## src/rtl/half_nn_pkg.sv

```systemverilog
// Shared types for the half-precision layer datapath: word width, word type
// and the feeder state encoding.
package half_nn_pkg;

  localparam int unsigned HALF_BITS = 16;

  typedef logic [HALF_BITS-1:0] half_t;

  typedef enum logic [1:0] {
    IDLE  = 2'd0,
    ISSUE = 2'd1,
    WAIT  = 2'd2,
    DONE  = 2'd3
  } feeder_state_t;

endpackage

```

## src/rtl/half_vector_buffer.sv

```systemverilog
// Input-vector store: one write port, MULTS registered read ports.
// Deliberately has no reset so its contents outlive a feeder reset.
module half_vector_buffer #(
  parameter int unsigned BITS   = 16,
  parameter int unsigned LENGTH = 10,
  parameter int unsigned MULTS  = 2,
  parameter int unsigned AW     = 4
) (
  input  logic                  clk,
  input  logic                  i_wr_en,
  input  logic [AW-1:0]         i_wr_addr,
  input  logic [BITS-1:0]       i_wr_data,
  input  logic [MULTS*AW-1:0]   i_rd_addr,
  output logic [MULTS*BITS-1:0] o_rd_data
);

  localparam logic [AW-1:0] LAST_ADDR = AW'(LENGTH - 1);

  logic [BITS-1:0]       r_mem [LENGTH];
  logic [MULTS*BITS-1:0] r_rd_data;

  always_ff @(posedge clk) begin
    if (i_wr_en && (i_wr_addr <= LAST_ADDR)) begin
      r_mem[i_wr_addr] <= i_wr_data;
    end
    for (int unsigned g = 0; g < MULTS; g++) begin
      r_rd_data[g*BITS +: BITS] <= r_mem[i_rd_addr[g*AW +: AW]];
    end
  end

  assign o_rd_data = r_rd_data;

endmodule

```

## src/rtl/half_layer_feeder.sv

```systemverilog
// Streams input-vector and weight beats to a dot-product stage, one neuron per
// burst, waiting for the downstream result before moving to the next neuron.
module half_layer_feeder
  import half_nn_pkg::*;
#(
  parameter int unsigned BITS    = HALF_BITS,
  parameter int unsigned LENGTH  = 10,
  parameter int unsigned MULTS   = 2,
  parameter int unsigned NEURONS = 4,
  localparam int unsigned AW  = (LENGTH > 1) ? $clog2(LENGTH) : 1,
  localparam int unsigned WAW = (NEURONS * LENGTH > 1) ? $clog2(NEURONS * LENGTH) : 1,
  localparam int unsigned NW  = (NEURONS > 1) ? $clog2(NEURONS) : 1
) (
  input  logic                  clk,
  input  logic                  rstn,
  input  logic                  load_valid,
  input  logic [AW-1:0]         load_addr,
  input  logic [BITS-1:0]       load_data,
  input  logic                  start,
  output logic                  w_rd_en,
  output logic [WAW-1:0]        w_addr,
  input  logic [BITS*MULTS-1:0] w_data,
  output logic                  out_valid,
  output logic [BITS*MULTS-1:0] vector_a,
  output logic [BITS*MULTS-1:0] vector_b,
  output logic [NW-1:0]         neuron_idx,
  input  logic                  result_valid,
  output logic                  busy,
  output logic                  done
);

  localparam int unsigned BEATS = LENGTH / MULTS;
  localparam int unsigned BW    = (BEATS > 1) ? $clog2(BEATS) : 1;

  localparam logic [BW-1:0]  LAST_BEAT   = BW'(BEATS - 1);
  localparam logic [NW-1:0]  LAST_NEURON = NW'(NEURONS - 1);
  localparam logic [AW-1:0]  ELEM_STEP   = AW'(MULTS);
  localparam logic [WAW-1:0] ADDR_STEP   = WAW'(MULTS);
  localparam logic [WAW-1:0] ADDR_LEN    = WAW'(LENGTH);

  feeder_state_t  r_state;
  logic [BW-1:0]  r_beat;
  logic [NW-1:0]  r_neuron;
  logic [AW-1:0]  r_elem;
  logic [WAW-1:0] r_base;
  logic [WAW-1:0] r_addr;
  logic           r_rd_en;
  logic           r_out_valid;
  logic [NW-1:0]  r_neuron_idx;
  logic           r_busy;
  logic           r_done;

  logic                  w_wr_en;
  logic [MULTS*AW-1:0]   w_rd_addr;
  logic [BITS*MULTS-1:0] w_rd_data;

  assign w_wr_en = load_valid && (r_state == IDLE);

  // Buffer read is issued alongside the weight read so both land on the same cycle.
  always_comb begin
    w_rd_addr = '0;
    for (int unsigned g = 0; g < MULTS; g++) begin
      w_rd_addr[g*AW +: AW] = r_elem + AW'(g);
    end
  end

  half_vector_buffer #(
    .BITS   (BITS),
    .LENGTH (LENGTH),
    .MULTS  (MULTS),
    .AW     (AW)
  ) u_buffer (
    .clk       (clk),
    .i_wr_en   (w_wr_en),
    .i_wr_addr (load_addr),
    .i_wr_data (load_data),
    .i_rd_addr (w_rd_addr),
    .o_rd_data (w_rd_data)
  );

  always_ff @(posedge clk) begin
    if (!rstn) begin
      r_state      <= IDLE;
      r_beat       <= '0;
      r_neuron     <= '0;
      r_elem       <= '0;
      r_base       <= '0;
      r_addr       <= '0;
      r_rd_en      <= 1'b0;
      r_out_valid  <= 1'b0;
      r_neuron_idx <= '0;
      r_busy       <= 1'b0;
      r_done       <= 1'b0;
    end else begin
      r_out_valid <= r_rd_en;
      r_done      <= 1'b0;
      if (r_rd_en) begin
        r_neuron_idx <= r_neuron;
      end
      case (r_state)
        IDLE: begin
          if (start) begin
            r_state  <= ISSUE;
            r_neuron <= '0;
            r_beat   <= '0;
            r_elem   <= '0;
            r_base   <= '0;
            r_addr   <= '0;
            r_rd_en  <= 1'b1;
            r_busy   <= 1'b1;
          end
        end
        ISSUE: begin
          if (r_beat == LAST_BEAT) begin
            r_state <= WAIT;
            r_rd_en <= 1'b0;
            r_beat  <= '0;
            r_elem  <= '0;
          end else begin
            r_beat <= r_beat + 1'b1;
            r_elem <= r_elem + ELEM_STEP;
            r_addr <= r_addr + ADDR_STEP;
          end
        end
        WAIT: begin
          if (result_valid) begin
            if (r_neuron == LAST_NEURON) begin
              r_state <= DONE;
              r_done  <= 1'b1;
            end else begin
              r_state  <= ISSUE;
              r_neuron <= r_neuron + 1'b1;
              r_beat   <= '0;
              r_elem   <= '0;
              r_base   <= r_base + ADDR_LEN;
              r_addr   <= r_base + ADDR_LEN;
              r_rd_en  <= 1'b1;
            end
          end
        end
        DONE: begin
          r_state <= IDLE;
          r_busy  <= 1'b0;
        end
        default: r_state <= IDLE;
      endcase
    end
  end

  assign w_rd_en    = r_rd_en;
  assign w_addr     = r_addr;
  assign out_valid  = r_out_valid;
  assign vector_a   = r_out_valid ? w_rd_data : '0;
  assign vector_b   = r_out_valid ? w_data : '0;
  assign neuron_idx = r_neuron_idx;
  assign busy       = r_busy;
  assign done       = r_done;

endmodule

```

## config.mk

```make
export PLATFORM = ihp-sg13g2
export DESIGN_NAME = half_layer_feeder
export DESIGN_NICKNAME = d
export VERILOG_FILES = /design/src/rtl/half_nn_pkg.sv /design/src/rtl/half_vector_buffer.sv /design/src/rtl/half_layer_feeder.sv
export SDC_FILE = /design/constraint.sdc
export NUM_CORES = 1
export LEC_CHECK = 0
export ABC_AREA = 1
export BUFFER_PORTS_ARGS = -buffer_cell sg13g2_buf_1
export CAP_MARGIN = 25
export CELL_PAD_IN_SITES_DETAIL_PLACEMENT = 1
export CELL_PAD_IN_SITES_GLOBAL_PLACEMENT = 2
export CORE_MARGIN = 24
export CORE_UTILIZATION = 30
export CTS_CLUSTER_SIZE = 7
export DETAILED_ROUTE_END_ITERATION = 10
export GPL_TIMING_DRIVEN = 0
export PLACE_DENSITY = 0.71
export SETUP_SLACK_MARGIN = 0.02
export SLEW_MARGIN = 25
export SYNTH_ARGS = -nofsm -noshare
export SYNTH_HDL_FRONTEND = slang
export SYNTH_SLANG_ARGS = --single-unit
export TNS_END_PERCENT = 20
```

## constraint.sdc

```tcl
create_clock -name clk -period 2.7 [get_ports clk]
set_input_delay 0.27 -clock clk [delete_from_list [all_inputs] [get_ports clk]]
set_output_delay 0.27 -clock clk [all_outputs]
set_load 0.01 [all_outputs]
```

## ihp-sg13g2_excerpts/config.mk

```make
# Some lines of ihp-sg13g2/config.mk
# A value set with ?= is a default, which the design's own settings replace.
export DONT_USE_CELLS += \
sg13g2_lgcp_1 \
sg13g2_sighold \
sg13g2_slgcp_1 \
sg13g2_dfrbp_2
export MIN_ROUTING_LAYER    ?= Metal2
export MAX_ROUTING_LAYER    ?= Metal5
```

## ihp-sg13g2_excerpts/tech.lef

```lef
# Some lines of ihp-sg13g2/lef/sg13g2_tech.lef
LAYER Metal1
  TYPE ROUTING ;
  DIRECTION HORIZONTAL ;
  PITCH 0.42 ;
  WIDTH 0.16 ;
END Metal1
LAYER Metal2
  TYPE ROUTING ;
  DIRECTION VERTICAL ;
  PITCH 0.48 ;
  WIDTH 0.20 ;
END Metal2
LAYER Metal3
  TYPE ROUTING ;
  DIRECTION HORIZONTAL ;
  PITCH 0.42 ;
  WIDTH 0.20 ;
END Metal3
LAYER Metal4
  TYPE ROUTING ;
  DIRECTION VERTICAL ;
  PITCH 0.48 ;
  WIDTH 0.20 ;
END Metal4
LAYER Metal5
  TYPE ROUTING ;
  DIRECTION HORIZONTAL ;
  PITCH 0.42 ;
  WIDTH 0.20 ;
END Metal5
# Some lines of ihp-sg13g2/lef/sg13g2_stdcell.lef
SITE CoreSite
  CLASS CORE ;
  SIZE 0.48 BY 3.78 ;
END CoreSite
```

## ihp-sg13g2_excerpts/setRC.tcl

```tcl
# Some lines of ihp-sg13g2/setRC.tcl
# kohm/um and pF/um, for estimates until the routed wires are extracted.
set_layer_rc -layer Metal2 -resistance 2.53519E-03 -capacitance 1.69121E-04
set_layer_rc -layer Metal3 -resistance 1.54329E-03 -capacitance 1.82832E-04
set_layer_rc -layer Metal4 -resistance 6.31424E-04 -capacitance 1.66454E-04
set_layer_rc -layer Metal5 -resistance 6.84051E-04 -capacitance 8.57431E-05
set_wire_rc -signal -resistance 2.07259E-03 -capacitance 1.73072E-04
set_wire_rc -clock -resistance 2.48603E-03 -capacitance 1.44812E-04
```

## ihp-sg13g2_excerpts/cells.lib

```liberty
/* Excerpt of the cell library that the flow read, with its values unchanged. It holds, for a
   selection of cell families, the type with the most instances after synthesis of run 1. It also
   covers part of the worst setup path after synthesis of run 1. Some of that path's arcs have their
   delay table, in full. Further tables are examples, with their first few index points only.
   Everything else is left out. */
/* ihp-sg13g2/lib/sg13g2_stdcell_typ_1p20V_25C.lib */
library (sg13g2_stdcell_typ_1p20V_25C) {
  delay_model : table_lookup;
  capacitive_load_unit (1,pf);
  leakage_power_unit : "1pW";
  time_unit : "1ns";
  voltage_unit : "1V";
  nom_temperature : 25;
  nom_voltage : 1.2;
  operating_conditions (sg13g2_stdcell_typ_1p20V_25C) {
    process : 1;
    temperature : 25;
    voltage : 1.2;
  }
  lu_table_template (TIMING_DELAY_7x7ds1) {
    variable_1 : input_net_transition;
    variable_2 : total_output_net_capacitance;
  }
  power_lut_template (passive_POWER_7x1ds1) {
    variable_1 : input_transition_time;
  }
  cell (sg13g2_dfrbpq_1) {
    area : 48.9888;
    cell_leakage_power : 510.516;
    pin (Q) {
      direction : "output";
      function : "IQ";
    }
    pin (CLK) {
      direction : "input";
      capacitance : 0.00276968;
      rise_capacitance : 0.00296935;
      fall_capacitance : 0.00253673;
      internal_power () {
        rise_power (passive_POWER_7x1ds1) {
          index_1 ("0.0186, 0.0966");
          values ( \
            "0.0110468, 0.0106605" \
          );
        }
      }
    }
    pin (D) {
      direction : "input";
      capacitance : 0.00141962;
      rise_capacitance : 0.00140953;
      fall_capacitance : 0.00142972;
    }
    pin (RESET_B) {
      direction : "input";
      capacitance : 0.00508666;
      rise_capacitance : 0.00509659;
      fall_capacitance : 0.00507838;
    }
    ff (IQ,IQN) {
      clear : "RESET_B'";
      clocked_on : "CLK";
      next_state : "D";
    }
  }
  cell (sg13g2_nand2_1) {
    area : 7.2576;
    cell_leakage_power : 81.2456;
    pin (Y) {
      direction : "output";
      function : "!(A*B)";
    }
    pin (A) {
      direction : "input";
      capacitance : 0.00288593;
      rise_capacitance : 0.00292764;
      fall_capacitance : 0.00284422;
    }
    pin (B) {
      direction : "input";
      capacitance : 0.00297812;
      rise_capacitance : 0.00309603;
      fall_capacitance : 0.0028602;
    }
  }
  cell (sg13g2_nand2_2) {
    area : 10.8864;
    pin (Y) {
      direction : "output";
      function : "!(A*B)";
      timing () {
        related_pin : "A";
        timing_sense : negative_unate;
        timing_type : combinational;
        cell_fall (TIMING_DELAY_7x7ds1) {
          index_1 ("0.0186, 0.0966, 0.174, 0.3294, 0.6408, 1.263, 2.5074");
          index_2 ("0.001, 0.0468, 0.078, 0.1296, 0.216, 0.36, 0.6");
          values ( \
            "0.027759, 0.128487, 0.194985, 0.3049, 0.488909, 0.795165, 1.30555", \
            "0.0486642, 0.169885, 0.237191, 0.347275, 0.531201, 0.837848, 1.34838", \
            "0.0604594, 0.205843, 0.277278, 0.388975, 0.572965, 0.879277, 1.39052", \
            "0.0763355, 0.262417, 0.345925, 0.467489, 0.655471, 0.962134, 1.4726", \
            "0.099341, 0.346731, 0.452737, 0.598365, 0.809961, 1.12933, 1.64114", \
            "0.131764, 0.467953, 0.607116, 0.796369, 1.05556, 1.42464, 1.97195", \
            "0.178595, 0.631576, 0.82412, 1.07624, 1.41814, 1.88283, 2.53313" \
          );
        }
      }
    }
    pin (A) {
      direction : "input";
      capacitance : 0.00559162;
      rise_capacitance : 0.00568422;
      fall_capacitance : 0.00549903;
    }
    pin (B) {
      direction : "input";
      capacitance : 0.00571313;
      rise_capacitance : 0.00595231;
      fall_capacitance : 0.00547395;
    }
  }
  cell (sg13g2_nor2_2) {
    area : 10.8864;
    pin (Y) {
      direction : "output";
      function : "!(A+B)";
      timing () {
        related_pin : "A";
        timing_sense : negative_unate;
        timing_type : combinational;
        cell_rise (TIMING_DELAY_7x7ds1) {
          index_1 ("0.0186, 0.0966, 0.174, 0.3294, 0.6408, 1.263, 2.5074");
          index_2 ("0.001, 0.0234, 0.039, 0.0648, 0.108, 0.18, 0.3");
          values ( \
            "0.0393946, 0.106203, 0.15156, 0.226241, 0.351065, 0.55913, 0.905332", \
            "0.0627281, 0.136898, 0.183051, 0.258155, 0.383367, 0.591488, 0.938075", \
            "0.0745904, 0.16073, 0.209575, 0.286174, 0.411712, 0.620061, 0.966714", \
            "0.0886413, 0.198483, 0.254663, 0.338018, 0.468399, 0.678387, 1.02547", \
            "0.103554, 0.253653, 0.325128, 0.424193, 0.570256, 0.792368, 1.14477", \
            "0.12346, 0.326083, 0.422011, 0.551189, 0.728166, 0.984079, 1.36435", \
            "0.151259, 0.4223, 0.551574, 0.725507, 0.961217, 1.27751, 1.72753" \
          );
        }
      }
    }
    pin (A) {
      direction : "input";
      capacitance : 0.00580332;
      rise_capacitance : 0.0057576;
      fall_capacitance : 0.00584904;
    }
    pin (B) {
      direction : "input";
      capacitance : 0.00560432;
      rise_capacitance : 0.00575112;
      fall_capacitance : 0.00545751;
    }
  }
  cell (sg13g2_o21ai_1) {
    area : 9.072;
    cell_leakage_power : 126.64;
    pin (Y) {
      direction : "output";
      function : "!((A1+A2)*B1)";
      timing () {
        related_pin : "A2";
        timing_sense : negative_unate;
        timing_type : combinational;
        cell_rise (TIMING_DELAY_7x7ds1) {
          index_1 ("0.0186, 0.0966, 0.174, 0.3294, 0.6408, 1.263, 2.5074");
          index_2 ("0.001, 0.0234, 0.039, 0.0648, 0.108, 0.18, 0.3");
          values ( \
            "0.0584838, 0.216364, 0.323736, 0.501108, 0.797254, 1.29094, 2.11355", \
            "0.0878974, 0.251992, 0.359716, 0.537206, 0.834034, 1.32767, 2.1505", \
            "0.108542, 0.286795, 0.394957, 0.572486, 0.869307, 1.3633, 2.186", \
            "0.138326, 0.351492, 0.466028, 0.646014, 0.942668, 1.43697, 2.25916", \
            "0.182284, 0.454787, 0.590403, 0.787454, 1.09313, 1.58775, 2.4096", \
            "0.246029, 0.602823, 0.773941, 1.01491, 1.36082, 1.8818, 2.7062", \
            "0.341258, 0.812032, 1.03885, 1.34698, 1.78162, 2.39048, 3.28783" \
          );
        }
      }
    }
    pin (A1) {
      direction : "input";
      capacitance : 0.00337155;
      rise_capacitance : 0.00346418;
      fall_capacitance : 0.00327892;
    }
    pin (A2) {
      direction : "input";
      capacitance : 0.0033406;
      rise_capacitance : 0.00352754;
      fall_capacitance : 0.00315366;
    }
    pin (B1) {
      direction : "input";
      capacitance : 0.00320963;
      rise_capacitance : 0.00329962;
      fall_capacitance : 0.00311964;
    }
  }
}
```

Use of the excerpt's cells after synthesis of run 1
{ "synth_cell_usage": {"columns": ["lib_cell", "count", "total_area_um2"], "rows": [
  ["nand2_1", 281, 2039.4],
  ["o21ai_1", 237, 2150.1],
  ["dfrbpq_1", 218, 10679.6],
  ["nand2_2", 10, 108.9],
  ["nor2_2", 3, 32.7],
  ["other types (26)", 443, 3472.2],
  ["all cells", 1192, 18482.7]
]} }

Cell delays on the worst setup path before layout of run 1
OpenSTA, ideal clock, no wires.
{ "synth_path_start": {"path_type": "reg-to-reg", "launch_clk_at_ns": 0.0000} }
{ "synth_path_arcs": {"columns": ["lib_cell", "pins", "edge_in_out", "input_transition_ns", "load_cap_pF", "cell_delay_ns", "out_arrival_ns"], "rows": [
  ["dfrbpq_1", "CLK -> Q", "rise -> fall", 0.0000, 0.0084, 0.1635, 0.1635],
  ["buf_8", "A -> X", "fall -> fall", 0.0358, 0.0259, 0.0800, 0.2435],
  ["nor2_2", "A -> Y", "fall -> rise", 0.0258, 0.0118, 0.0740, 0.3174],
  ["nand2_2", "A -> Y", "rise -> fall", 0.0672, 0.0136, 0.0719, 0.3894],
  ["nor3_2", "C -> Y", "fall -> rise", 0.0597, 0.0227, 0.1584, 0.5478],
  ["nand2_2", "A -> Y", "rise -> fall", 0.1791, 0.0163, 0.1101, 0.6579],
  ["buf_4", "A -> X", "fall -> fall", 0.0853, 0.0315, 0.1159, 0.7737],
  ["o21ai_1", "A2 -> Y", "fall -> rise", 0.0404, 0.0014, 0.0696, 0.8434]
]} }
{ "synth_capture": {"t_arrival_ns": 0.8434, "required_time_ns": 2.5720, "setup_slack_ns": 1.7286} }

==> flow_summary.toml, run 1 <==
[sta]
period_share_pct = 70.8
slew_headroom_pct = 86.3
fmax_ghz = 0.523
finalSetupViolations = 0
hold_violations = 0
period_minus_slack_ns = 1.91
maxSlewViolCount = 0
rsz0062_at_grt = "false"
final.setup_skew_ns = 0.00980
tns_ns = 0
drv_fanout = 0
worst_pin_slew_ns = 0.343

[clocking]
cts-resized-gates = 0
clk_pin_slew_ns = 0.02
clkSinkCount = 218
clock_latency_ns = 0.29
tritoncts = "done"
clock_tree.buffer_depth = 3
htree_levels = 3
cts_setup_buffers = 0
cts_root_buffer = "buf_8"
ctsHoldBuffers = 0
cts_buffers = 41

[finish]
final_cell_mix = "nand2_1, buf_1, o21ai_1"
nNetsFinal = 1718
layout_commonest_cell = "nand2_1"
n_antenna_cell = 0
syn2layout_area_growth_pct = 26.0
drive_above_1_share_pct = 6.14

[place]
gp_congestion = 0.588
io_buffers = 130
hpwl_um = 40700

[logic_synthesis]
synth_seq_cells = 218
syn_avg_cell_area_um2 = 15.5
ys_types = 31
syn_area_um2 = 18500
yosys_warnings = 1
syn_inst = 1192
yosysSeqAreaShare_pct = 57.8

[power_and_ir_drop]
switching_power_mw = 2.02
irDropWorstVdd_mv = 8.28
clock_power_share_pct = 30.5
pwr-share-comb_pct = 12.0
power_frac_seq_pct = 57.5
power_mw = 9.98
power.leakage_nw = 2310
p_int_mw = 7.95
p_sw_share_pct = 20.3
power_density_nw_per_um2 = 428

[setup_path]
crit_type = "reg -> reg"
cp-end-kind = "flop"
worstPathArrival_ns = 2.06
cp_max_fo = 8
critical_path_required_ns = 2.85
crit_path_start_kind = "flop"

[drt]
drtPass1Iterations = 4
drc = 0
drt-total-wl_um = 50500
postRouteAntennaNets = 0
wl_metal2_um = 24500
wl_per_cell_um = 30.4
via_count = 8769
vias_per_cell = 5.28
wl_metal3_um = 25200
drt_iter0_drc = 335
wl_metal4_um = 757

[grt]
antenna_found_initial = 0
track_usage_pct = 7.50
gr-total-overflow = 0
grt_max_degree = 9
grt_pass1_vias = 9527
grt_pass1_wl_um = 73800

[hold_path]
min_path_type = "in -> reg"

[floorplan]
tapCellCount = 0
core_area_um2 = 61000
dieWidth_um = 296
die_h_um = 296
ioPinCount = 133
die-area_um2 = 87700
start_util_pct = 30.3
num_rows = 65

[job]
cap_viol_max_count = 0

[outcome]
run_status = "completed"
-- sequential cells by signal, indices dropped and copies added, names as in the netlist --
register	count
done	1
r_neuron	2
r_beat	3
r_state	2
w_addr	5
neuron_idx	2
r_base	5
r_elem	3
busy	1
u_buffer.r_mem	160
w_rd_en	1
u_buffer.o_rd_data	32
out_valid	1
-- metrics by stage --
step | util [%] | hold slack (ns) | area, µm² | std cells | setup slack (ns)
global route | 38.2 | 0.166 | 23300 | 1661 | 0.599
floorplan | - | 0.266 | 20100 | 1409 | 1.73
detailed placement | 35.4 | 0.281 | 21600 | 1618 | 0.806
global placement | 34.4 | 0.277 | 21000 | 1539 | 1.26
CTS | 38.2 | 0.160 | 23300 | 1661 | 0.785
finish | 38.2 | 0.187 | 23300 | 1661 | 0.789
-- critical path, stage by stage, from the launching register on --
cell and delay (ns):
dfrbpq_1 0.17, buf_2 0.08, buf_1 0.15, inv_2 0.10
buf_1 0.24, buf_2 0.18, buf_1 0.26, buf_2 0.17
buf_1 0.22, nand3_1 0.14, o21ai_1 0.06
-- final timing paths --
kind / startpoint / end / slack (ns) / cells past startpoint
max reg2reg: r_elem[3]$_SDFFE_PN0P_ / u_buffer.o_rd_data[29]$_DFF_P_ / 0.79 / 10
max: r_elem[3]$_SDFFE_PN0P_ / u_buffer.o_rd_data[29]$_DFF_P_ / 0.79 / 10
min reg2reg: u_buffer.r_mem[8][10]$_DFFE_PP_ / u_buffer.o_rd_data[10]$_DFF_P_ / 0.28 / 2
min: result_valid / done$_SDFF_PN0_ / 0.19 / 3
-- Yosys cell counts --
library cell	n	area [µm²]
mux2_1	3	54.4
nor3_2	2	32.7
dfrbpq_1	218	10700
nand4_1	8	87.1
a221oi_1	1	14.5
nor2_2	3	32.7
inv_1	190	1030
a21oi_2	1	14.5
xnor2_1	2	29.0
nand3_1	19	172
xor2_1	1	14.5
a22oi_1	15	163
tiehi	1	7.26
a21o_1	3	38.1
tielo	1	7.26
a21oi_1	67	608
buf_2	24	218
o21ai_1	237	2150
inv_2	2	14.5
buf_8	2	47.2
nor2_1	19	138
buf_4	13	189
nand3b_1	1	12.7
nand2_1	281	2040
nor3_1	5	45.4
nor4_2	1	21.8
nor2b_1	9	81.6
inv_4	2	21.8
nand2b_1	20	181
buf_1	31	225
nand2_2	10	109
-- logic make-up (layout without fill, tap and decap cells) --
family                 count (synthesis)  count (layout)  share of synthesized area [%]
buffers and inverters                264             516                           9.46
flip-flops                           218             218                           57.8
AO/OA/AOI/OAI                        324             324                           16.2
other                                  2             219                         0.0785
multiplexers                           3               3                          0.295
AND/OR/NAND/NOR                      378             378                           16.0
XOR/XNOR                               3               3                          0.236
-- power by group through the flow --
stage | sequential [mW] | clock (mW) | combinational, mW
after floorplan | 5.71 | 0 | 0.767
after global routing | 5.79 | 3.21 | 1.38
after detailed placement | 5.77 | 0 | 1.21
after CTS | 5.74 | 3.07 | 1.21
final | 5.74 | 3.05 | 1.19
after global placement | 5.75 | 0 | 1.14
-- layer usage --
layer,vias to the layer above,GRT usage (%),share of wire (%)
Metal1,4690,-,-
Metal2,3994,16.8,49
Metal3,85,13.4,50
Metal4,0,0.0484,1.5
Metal5,-,0,0
-- layout make-up --
| type | count | area (µm²) |
|---|---|---|
| inverters | 194 | 1070 |
| repair buffers | 209 | 1520 |
| multi-input cells | 708 | 6040 |
| clock inverters | 1 | 5.44 |
| flip-flops and latches | 218 | 10700 |
| tie cells | 219 | 1590 |
| clock buffers | 42 | 1710 |
| plain buffers | 70 | 679 |
| fillers | 4408 | 37700 |
Note: power is estimated with default switching activity, not from simulation.
==> run 2, diff against run 1 <==
--- a/config.mk
+++ b/config.mk
@@ -15,7 +15,7 @@
 export CTS_CLUSTER_SIZE = 7
 export DETAILED_ROUTE_END_ITERATION = 10
 export GPL_TIMING_DRIVEN = 0
-export PLACE_DENSITY = 0.71
+export PLACE_DENSITY = 0.73
 export SETUP_SLACK_MARGIN = 0.02
 export SLEW_MARGIN = 25
 export SYNTH_ARGS = -nofsm -noshare
==> constraint.sdc (replaced) <==
create_clock -name clk -period 1.6 [get_ports clk]
set_input_delay 0.16 -clock clk [delete_from_list [all_inputs] [get_ports clk]]
set_output_delay 0.16 -clock clk [all_outputs]
set_load 0.01 [all_outputs]
==> run 2 against run 1 <==
  * Final area grew 0.69%
  * Count of clock-buffer cells in the layout is the same
  * Sequential cell count is the same
  * Combinational power grew 71%
  * Die area is the same
  * Non-clock buffer count grew 2
  * Power grew 69%
  * Sequential power grew 69%
  * Cell count grew 0.12%
  * Sequential share of layout area shrank 0.32 points
  * Routed wire length shrank 0.42%
  * Highest routed layer unchanged
  * Critical endpoint is now u_buffer.o_rd_data[5]$_DFF_P_
  * Utilization grew 0.26 points
==> flow_summary.toml, run 2 (synthesized netlist as in run 1, its figures left out) <==
[job]
cap_viol_max_count = 0

[clocking]
cts_buffers = 41
clock_latency_ns = 0.30
tritoncts = "done"
clkSinkCount = 218
clock_tree.buffer_depth = 3
htree_levels = 3
ctsHoldBuffers = 0
clk_pin_slew_ns = 0.02
cts_root_buffer = "buf_8"

[setup_path]
cp-end-kind = "flop"
critical_path_required_ns = 1.77
worstPathArrival_ns = 1.64
cp_max_fo = 8
crit_type = "reg -> reg"
crit_path_start_kind = "flop"

[place]
dp_cells = 1618
post_dp_cell_area_um2 = 21600
io_buffers = 130
hpwl_um = 40100
gp_congestion = 0.591

[drt]
via_count = 8793
drt_iter0_drc = 361
drc = 0
postRouteAntennaNets = 0
wl_metal4_um = 725
top_layer = "Metal4"
drtPass1Iterations = 4
vias_per_cell = 5.29
wl_per_cell_um = 30.2
drt-total-wl_um = 50200
wl_metal3_um = 24300
wl_metal2_um = 25200

[floorplan]
tapCellCount = 0
die_h_um = 296
start_util_pct = 30.3
dieWidth_um = 296
die-area_um2 = 87700
core_area_um2 = 61000
num_rows = 65
ioPinCount = 133

[grt]
grt_pass1_wl_um = 73100
gr-total-overflow = 0
track_usage_pct = 7.42
grt_pass1_vias = 9382
antenna_found_initial = 1
grt_max_degree = 9

[sta]
finalSetupViolations = 0
period_minus_slack_ns = 1.47
maxSlewViolCount = 0
hold_ws_ns = 0.0817
fmax_ghz = 0.678
period_share_pct = 92.2
slew_headroom_pct = 85.1
final.setup_skew_ns = 0.00852
hold_violations = 0
worst_pin_slew_ns = 0.374
drv_fanout = 0
rsz0062_at_grt = "true"

[finish]
finalNonFillerCells = 1663
finalInstanceArea_um2 = 23500
nNetsFinal = 1720
layout.core_utilization_pct = 38.5
final_cell_mix = "nand2_1, o21ai_1, dfrbpq_1, tiehi, buf_1"
regMostFlops = "u_buffer.r_mem"
syn2layout_area_growth_pct = 26.9
largest_register_ffs = 160
drive_above_1_share_pct = 9.20
n_antenna_cell = 0
layout_commonest_cell = "nand2_1"

[outcome]
run_status = "completed"

[power_and_ir_drop]
power.leakage_nw = 2300
irDropWorstVdd_mv = 28.2
power_density_nw_per_um2 = 719

[hold_path]
min_path_type = "in -> reg"
-- run 2: worst max-delay path, cell delays in order, from the launching register on --
cell	delay (ns)
dfrbpq_1	0.17
buf_2	0.09
buf_2	0.15
inv_1	0.10
nor2_1	0.16
buf_2	0.18
buf_2	0.19
a221oi_1	0.17
mux2_1	0.14
-- run 2: worst paths after layout --
kind | endpoint | slack (ns) | depth (start not counted) | start
worst max register to register | u_buffer.o_rd_data[5]$_DFF_P_ | 0.13 | 8 | r_elem[2]$_SDFFE_PN0P_
worst min register to register | u_buffer.o_rd_data[10]$_DFF_P_ | 0.28 | 2 | u_buffer.r_mem[8][10]$_DFFE_PP_
worst max-delay path | u_buffer.o_rd_data[5]$_DFF_P_ | 0.13 | 8 | r_elem[2]$_SDFFE_PN0P_
worst min-delay path | busy$_SDFFE_PN0P_ | 0.08 | 3 | start
-- run 2: what timing repair did --
action / in CTS / in global routing
setup buffers: 0 / 2
cloned: 0 / 0
setup endpoints to repair: 34 / 137
resized for setup: 15 / 42
pin swaps: 0 / 8
-- run 2: per-stage QoR --
stage | setup WS (ns) | TNS (ns) | power [mW]
2_1_floorplan | 0.629 | 0 | 10.9
3_3_place_gp | 0.188 | 0 | 11.6
3_5_place_dp | -0.283 | -4.51 | 11.8
4_1_cts | -0.00467 | -0.00467 | 16.9
5_1_grt | -0.00781 | -0.0283 | 17.5
6_report | 0.125 | 0 | 16.9
-- run 2: where the power goes --
part | switching [mW] | internal [mW]
Sequential | 0.411 | 9.28
Combinational | 1.28 | 0.754
Clock | 1.73 | 3.40
Total | 3.43 | 13.4
-- run 2: final cells by class --
type / instances / area, µm²
fillers: 4436 / 37500
flip-flops and latches: 218 / 10700
multi-input cells: 708 / 6040
clock buffers: 42 / 1710
repair buffers: 211 / 1670
tie cells: 219 / 1590
inverters: 194 / 1070
plain buffers: 70 / 684
clock inverters: 1 / 5.44
-- run 2: routing by layer --
layer / up-vias / track usage (%)
Metal1: 4683 / -
Metal2: 4026 / 17.1
Metal4: 0 / 0
Metal5: - / 0
Metal3: 84 / 12.9
==> run 3, diff against run 2 <==
--- a/config.mk
+++ b/config.mk
@@ -5,7 +5,6 @@
 export SDC_FILE = /design/constraint.sdc
 export NUM_CORES = 1
 export LEC_CHECK = 0
-export ABC_AREA = 1
 export BUFFER_PORTS_ARGS = -buffer_cell sg13g2_buf_1
 export CAP_MARGIN = 25
 export CELL_PAD_IN_SITES_DETAIL_PLACEMENT = 1
@@ -15,10 +14,9 @@
 export CTS_CLUSTER_SIZE = 7
 export DETAILED_ROUTE_END_ITERATION = 10
 export GPL_TIMING_DRIVEN = 0
-export PLACE_DENSITY = 0.73
+export PLACE_DENSITY = 0.64
 export SETUP_SLACK_MARGIN = 0.02
 export SLEW_MARGIN = 25
 export SYNTH_ARGS = -nofsm -noshare
 export SYNTH_HDL_FRONTEND = slang
 export SYNTH_SLANG_ARGS = --single-unit
-export TNS_END_PERCENT = 20
==> constraint.sdc (replaced) <==
create_clock -name clk -period 1.8 [get_ports clk]
set_input_delay 0.18 -clock clk [delete_from_list [all_inputs] [get_ports clk]]
set_output_delay 0.18 -clock clk [all_outputs]
set_load 0.01 [all_outputs]
==> run 3 against run 2 <==
  * Setup slack better by 0.021 ns
  * Area after synthesis down 1.4%
  * Non-clock buffer count down 49
  * Combinational power down 44%
  * Power down 18%
  * Final area down 3.2%
  * Critical path type unchanged
  * Critical endpoint is now u_buffer.o_rd_data[22]$_DFF_P_
==> flow_summary.toml, run 3 <==
[place]
gp_congestion = 0.558
hpwl_um = 29900
io_buffers = 113

[floorplan]
ioPinCount = 133
num_rows = 64
dieWidth_um = 294
start_util_pct = 30.6
tapCellCount = 0
die_h_um = 294
die-area_um2 = 86700
core_area_um2 = 59600

[power_and_ir_drop]
power_frac_seq_pct = 59.1
power_density_nw_per_um2 = 612
p_sw_share_pct = 15.9
power_mw = 13.9
switching_power_mw = 2.21
irDropWorstVdd_mv = 10.0
power.leakage_nw = 2360
pwr-share-comb_pct = 8.2
clock_power_share_pct = 32.7
p_int_mw = 11.7

[sta]
period_share_pct = 91.9
tns_ns = 0
finalSetupViolations = 0
fmax_ghz = 0.605
hold_violations = 0
hold_ws_ns = 0.108
drv_fanout = 0
final.setup_skew_ns = 0.00989
rsz0062_at_grt = "false"
worst_pin_slew_ns = 0.394
maxSlewViolCount = 0
slew_headroom_pct = 84.3
period_minus_slack_ns = 1.65

[drt]
wl_metal3_um = 19200
wl_metal2_um = 19000
wl_metal4_um = 139
drt_iter0_drc = 155
drt-total-wl_um = 38300
drc = 0
via_count = 6158
vias_per_cell = 5.34
drtPass1Iterations = 4
wl_per_cell_um = 33.2
postRouteAntennaNets = 0

[finish]
final_cell_mix = "dfrbpq_1, tiehi, buf_1"
n_antenna_cell = 0
largest_register_ffs = 160
drive_above_1_share_pct = 7.37
syn2layout_area_growth_pct = 24.6
nNetsFinal = 1211
layout.core_utilization_pct = 38.1
regMostFlops = "u_buffer.r_mem"

[clocking]
cts_root_buffer = "buf_8"
cts_buffers = 41
clk_pin_slew_ns = 0.02
clock_tree.buffer_depth = 3
htree_levels = 3
clkSinkCount = 218
clock_latency_ns = 0.29
tritoncts = "done"

[outcome]
run_status = "completed"

[job]
cap_viol_max_count = 0

[logic_synthesis]
yosysMostFrequentCell = "dfrbpq_1"
synth_seq_cells = 218
syn_inst = 733
synthTopCellsByArea = "dfrbpq_1, mux2_1, mux4_1"
synth.largest_area_cell = "dfrbpq_1"
synth_top_area_share_pct = 58.6
synth_flop_cell = "dfrbpq_1"
synthTopCellsByCount = "dfrbpq_1, mux2_1, and2_1"
ys_types = 33
yosysSeqAreaShare_pct = 58.6
yosys_warnings = 1
syn_area_um2 = 18200
syn_avg_cell_area_um2 = 24.9

[setup_path]
worstSetupStartpoint = "r_elem[1]$_SDFFE_PN0P_"
crit_buf_inv = 4
cpPeakStageDelay_ns = 0.33
crit_top_cell = "buf_2"
path_delay_family = "buffers and inverters"
cp-end-kind = "flop"
critical_path_required_ns = 1.96
cp_max_fo = 8
crit_type = "reg -> reg"
crit_chain = "buf_2 > buf_1 > buf_2 > buf_2 > mux4_1 > mux2_1"
crit_slowest_cell = "buf_1"
r2r-start = "r_elem[1]$_SDFFE_PN0P_"
crit_path_start_kind = "flop"
worstPathArrival_ns = 1.81

[grt]
metal2_usage_pct = 13.0
antenna_found_initial = 0
grt_max_degree = 9
gr-total-overflow = 0
grt_pass1_wl_um = 55700
grt_util_metal3_pct = 10.5
track_usage_pct = 5.83
grt_pass1_vias = 7027
grt_use_metal4_pct = 0.0697
grt_busiest_layer = "Metal2"

[hold_path]
min_from = "load_data[3]"
min_path_type = "in -> reg"
run 3: cell types whose count changed in the layout (fill, tap and decap cells not counted), sizes merged, moves of 10 or more:
cell | previous run | this run
mux2 | 3 | 194
nand2b | 20 | 6
buf | 323 | 274
nand3 | 19 | 5
inv | 195 | 13
o21ai | 237 | 11
a21oi | 68 | 25
mux4 | 0 | 32
nand2 | 291 | 23
a22oi | 15 | 5
and2 | 0 | 68
run 3: worst reg2reg max path, stage delays in order, from the launching register on:
cell	delay, ns
dfrbpq_1	0.17
buf_2	0.09
buf_1	0.33
buf_2	0.24
buf_2	0.26
mux4_1	0.29
mux2_1	0.14
run 3: logic make-up (layout without fill, tap and decap cells):
family	count (synthesis)	after routing	synth area share [%]
multiplexers	226	226	26.0
flip-flops	218	218	58.6
AND/OR/NAND/NOR	155	155	7.62
buffers and inverters	83	287	4.99
AO/OA/AOI/OAI	45	45	2.38
XOR/XNOR	4	4	0.319
other	2	219	0.0797
run 3: worst paths after layout:
| kind | depth (start not counted) | slack [ns] | to |
|---|---|---|---|
| setup / recovery | 6 | 0.15 | u_buffer.o_rd_data[22]$_DFF_P_ |
| hold / removal | 2 | 0.11 | u_buffer.r_mem[9][3]$_DFFE_PP_ |
| setup reg to reg | 6 | 0.15 | u_buffer.o_rd_data[22]$_DFF_P_ |
| hold reg to reg | 2 | 0.31 | neuron_idx[1]$_SDFFE_PN0P_ |
run 3: what timing repair did:
action                     in CTS  in global routing
resized for setup               4                  6
setup endpoints to repair      32                 48
hold buffers                    0                  0
pin swaps                       1                  2
setup buffers                   0                  1
run 3: stage by stage:
| stage | std cells | cell area, µm² | setup slack [ns] |
|---|---|---|---|
| floorplan | 950 | 19800 | 0.714 |
| global placement | 1063 | 20600 | 0.289 |
| detailed placement | 1110 | 21000 | -0.0883 |
| CTS | 1153 | 22700 | 0.0292 |
| global route | 1154 | 22700 | 0.0519 |
| finish | 1154 | 22700 | 0.146 |
run 3: metal layers:
layer,share of wire [%],vias to the layer above
Metal1,-,3409
Metal3,50,19
Metal2,50,2730
Metal5,0,-
Metal4,0.36,0
run 3: power groups by stage:
| stage | logic, mW | registers (mW) | clock network (mW) |
|---|---|---|---|
| 2_1_floorplan | 0.910 | 8.15 | 0 |
| 3_3_place_gp | 1.10 | 8.26 | 0 |
| 3_5_place_dp | 1.15 | 8.27 | 0 |
| 4_1_cts | 1.16 | 8.22 | 4.62 |
| 5_1_grt | 1.27 | 8.29 | 4.81 |
| 6_report | 1.14 | 8.21 | 4.54 |
run 3: layout make-up:
class / instances / area, µm²
clock inverter: 1 / 5.44
fill: 3946 / 36900
clock buffer: 42 / 1710
buffer: 71 / 855
multi-input combinational: 430 / 6620
timing repair buffer: 161 / 1180
tie: 219 / 1590
sequential: 218 / 10700
inverter: 12 / 65.3
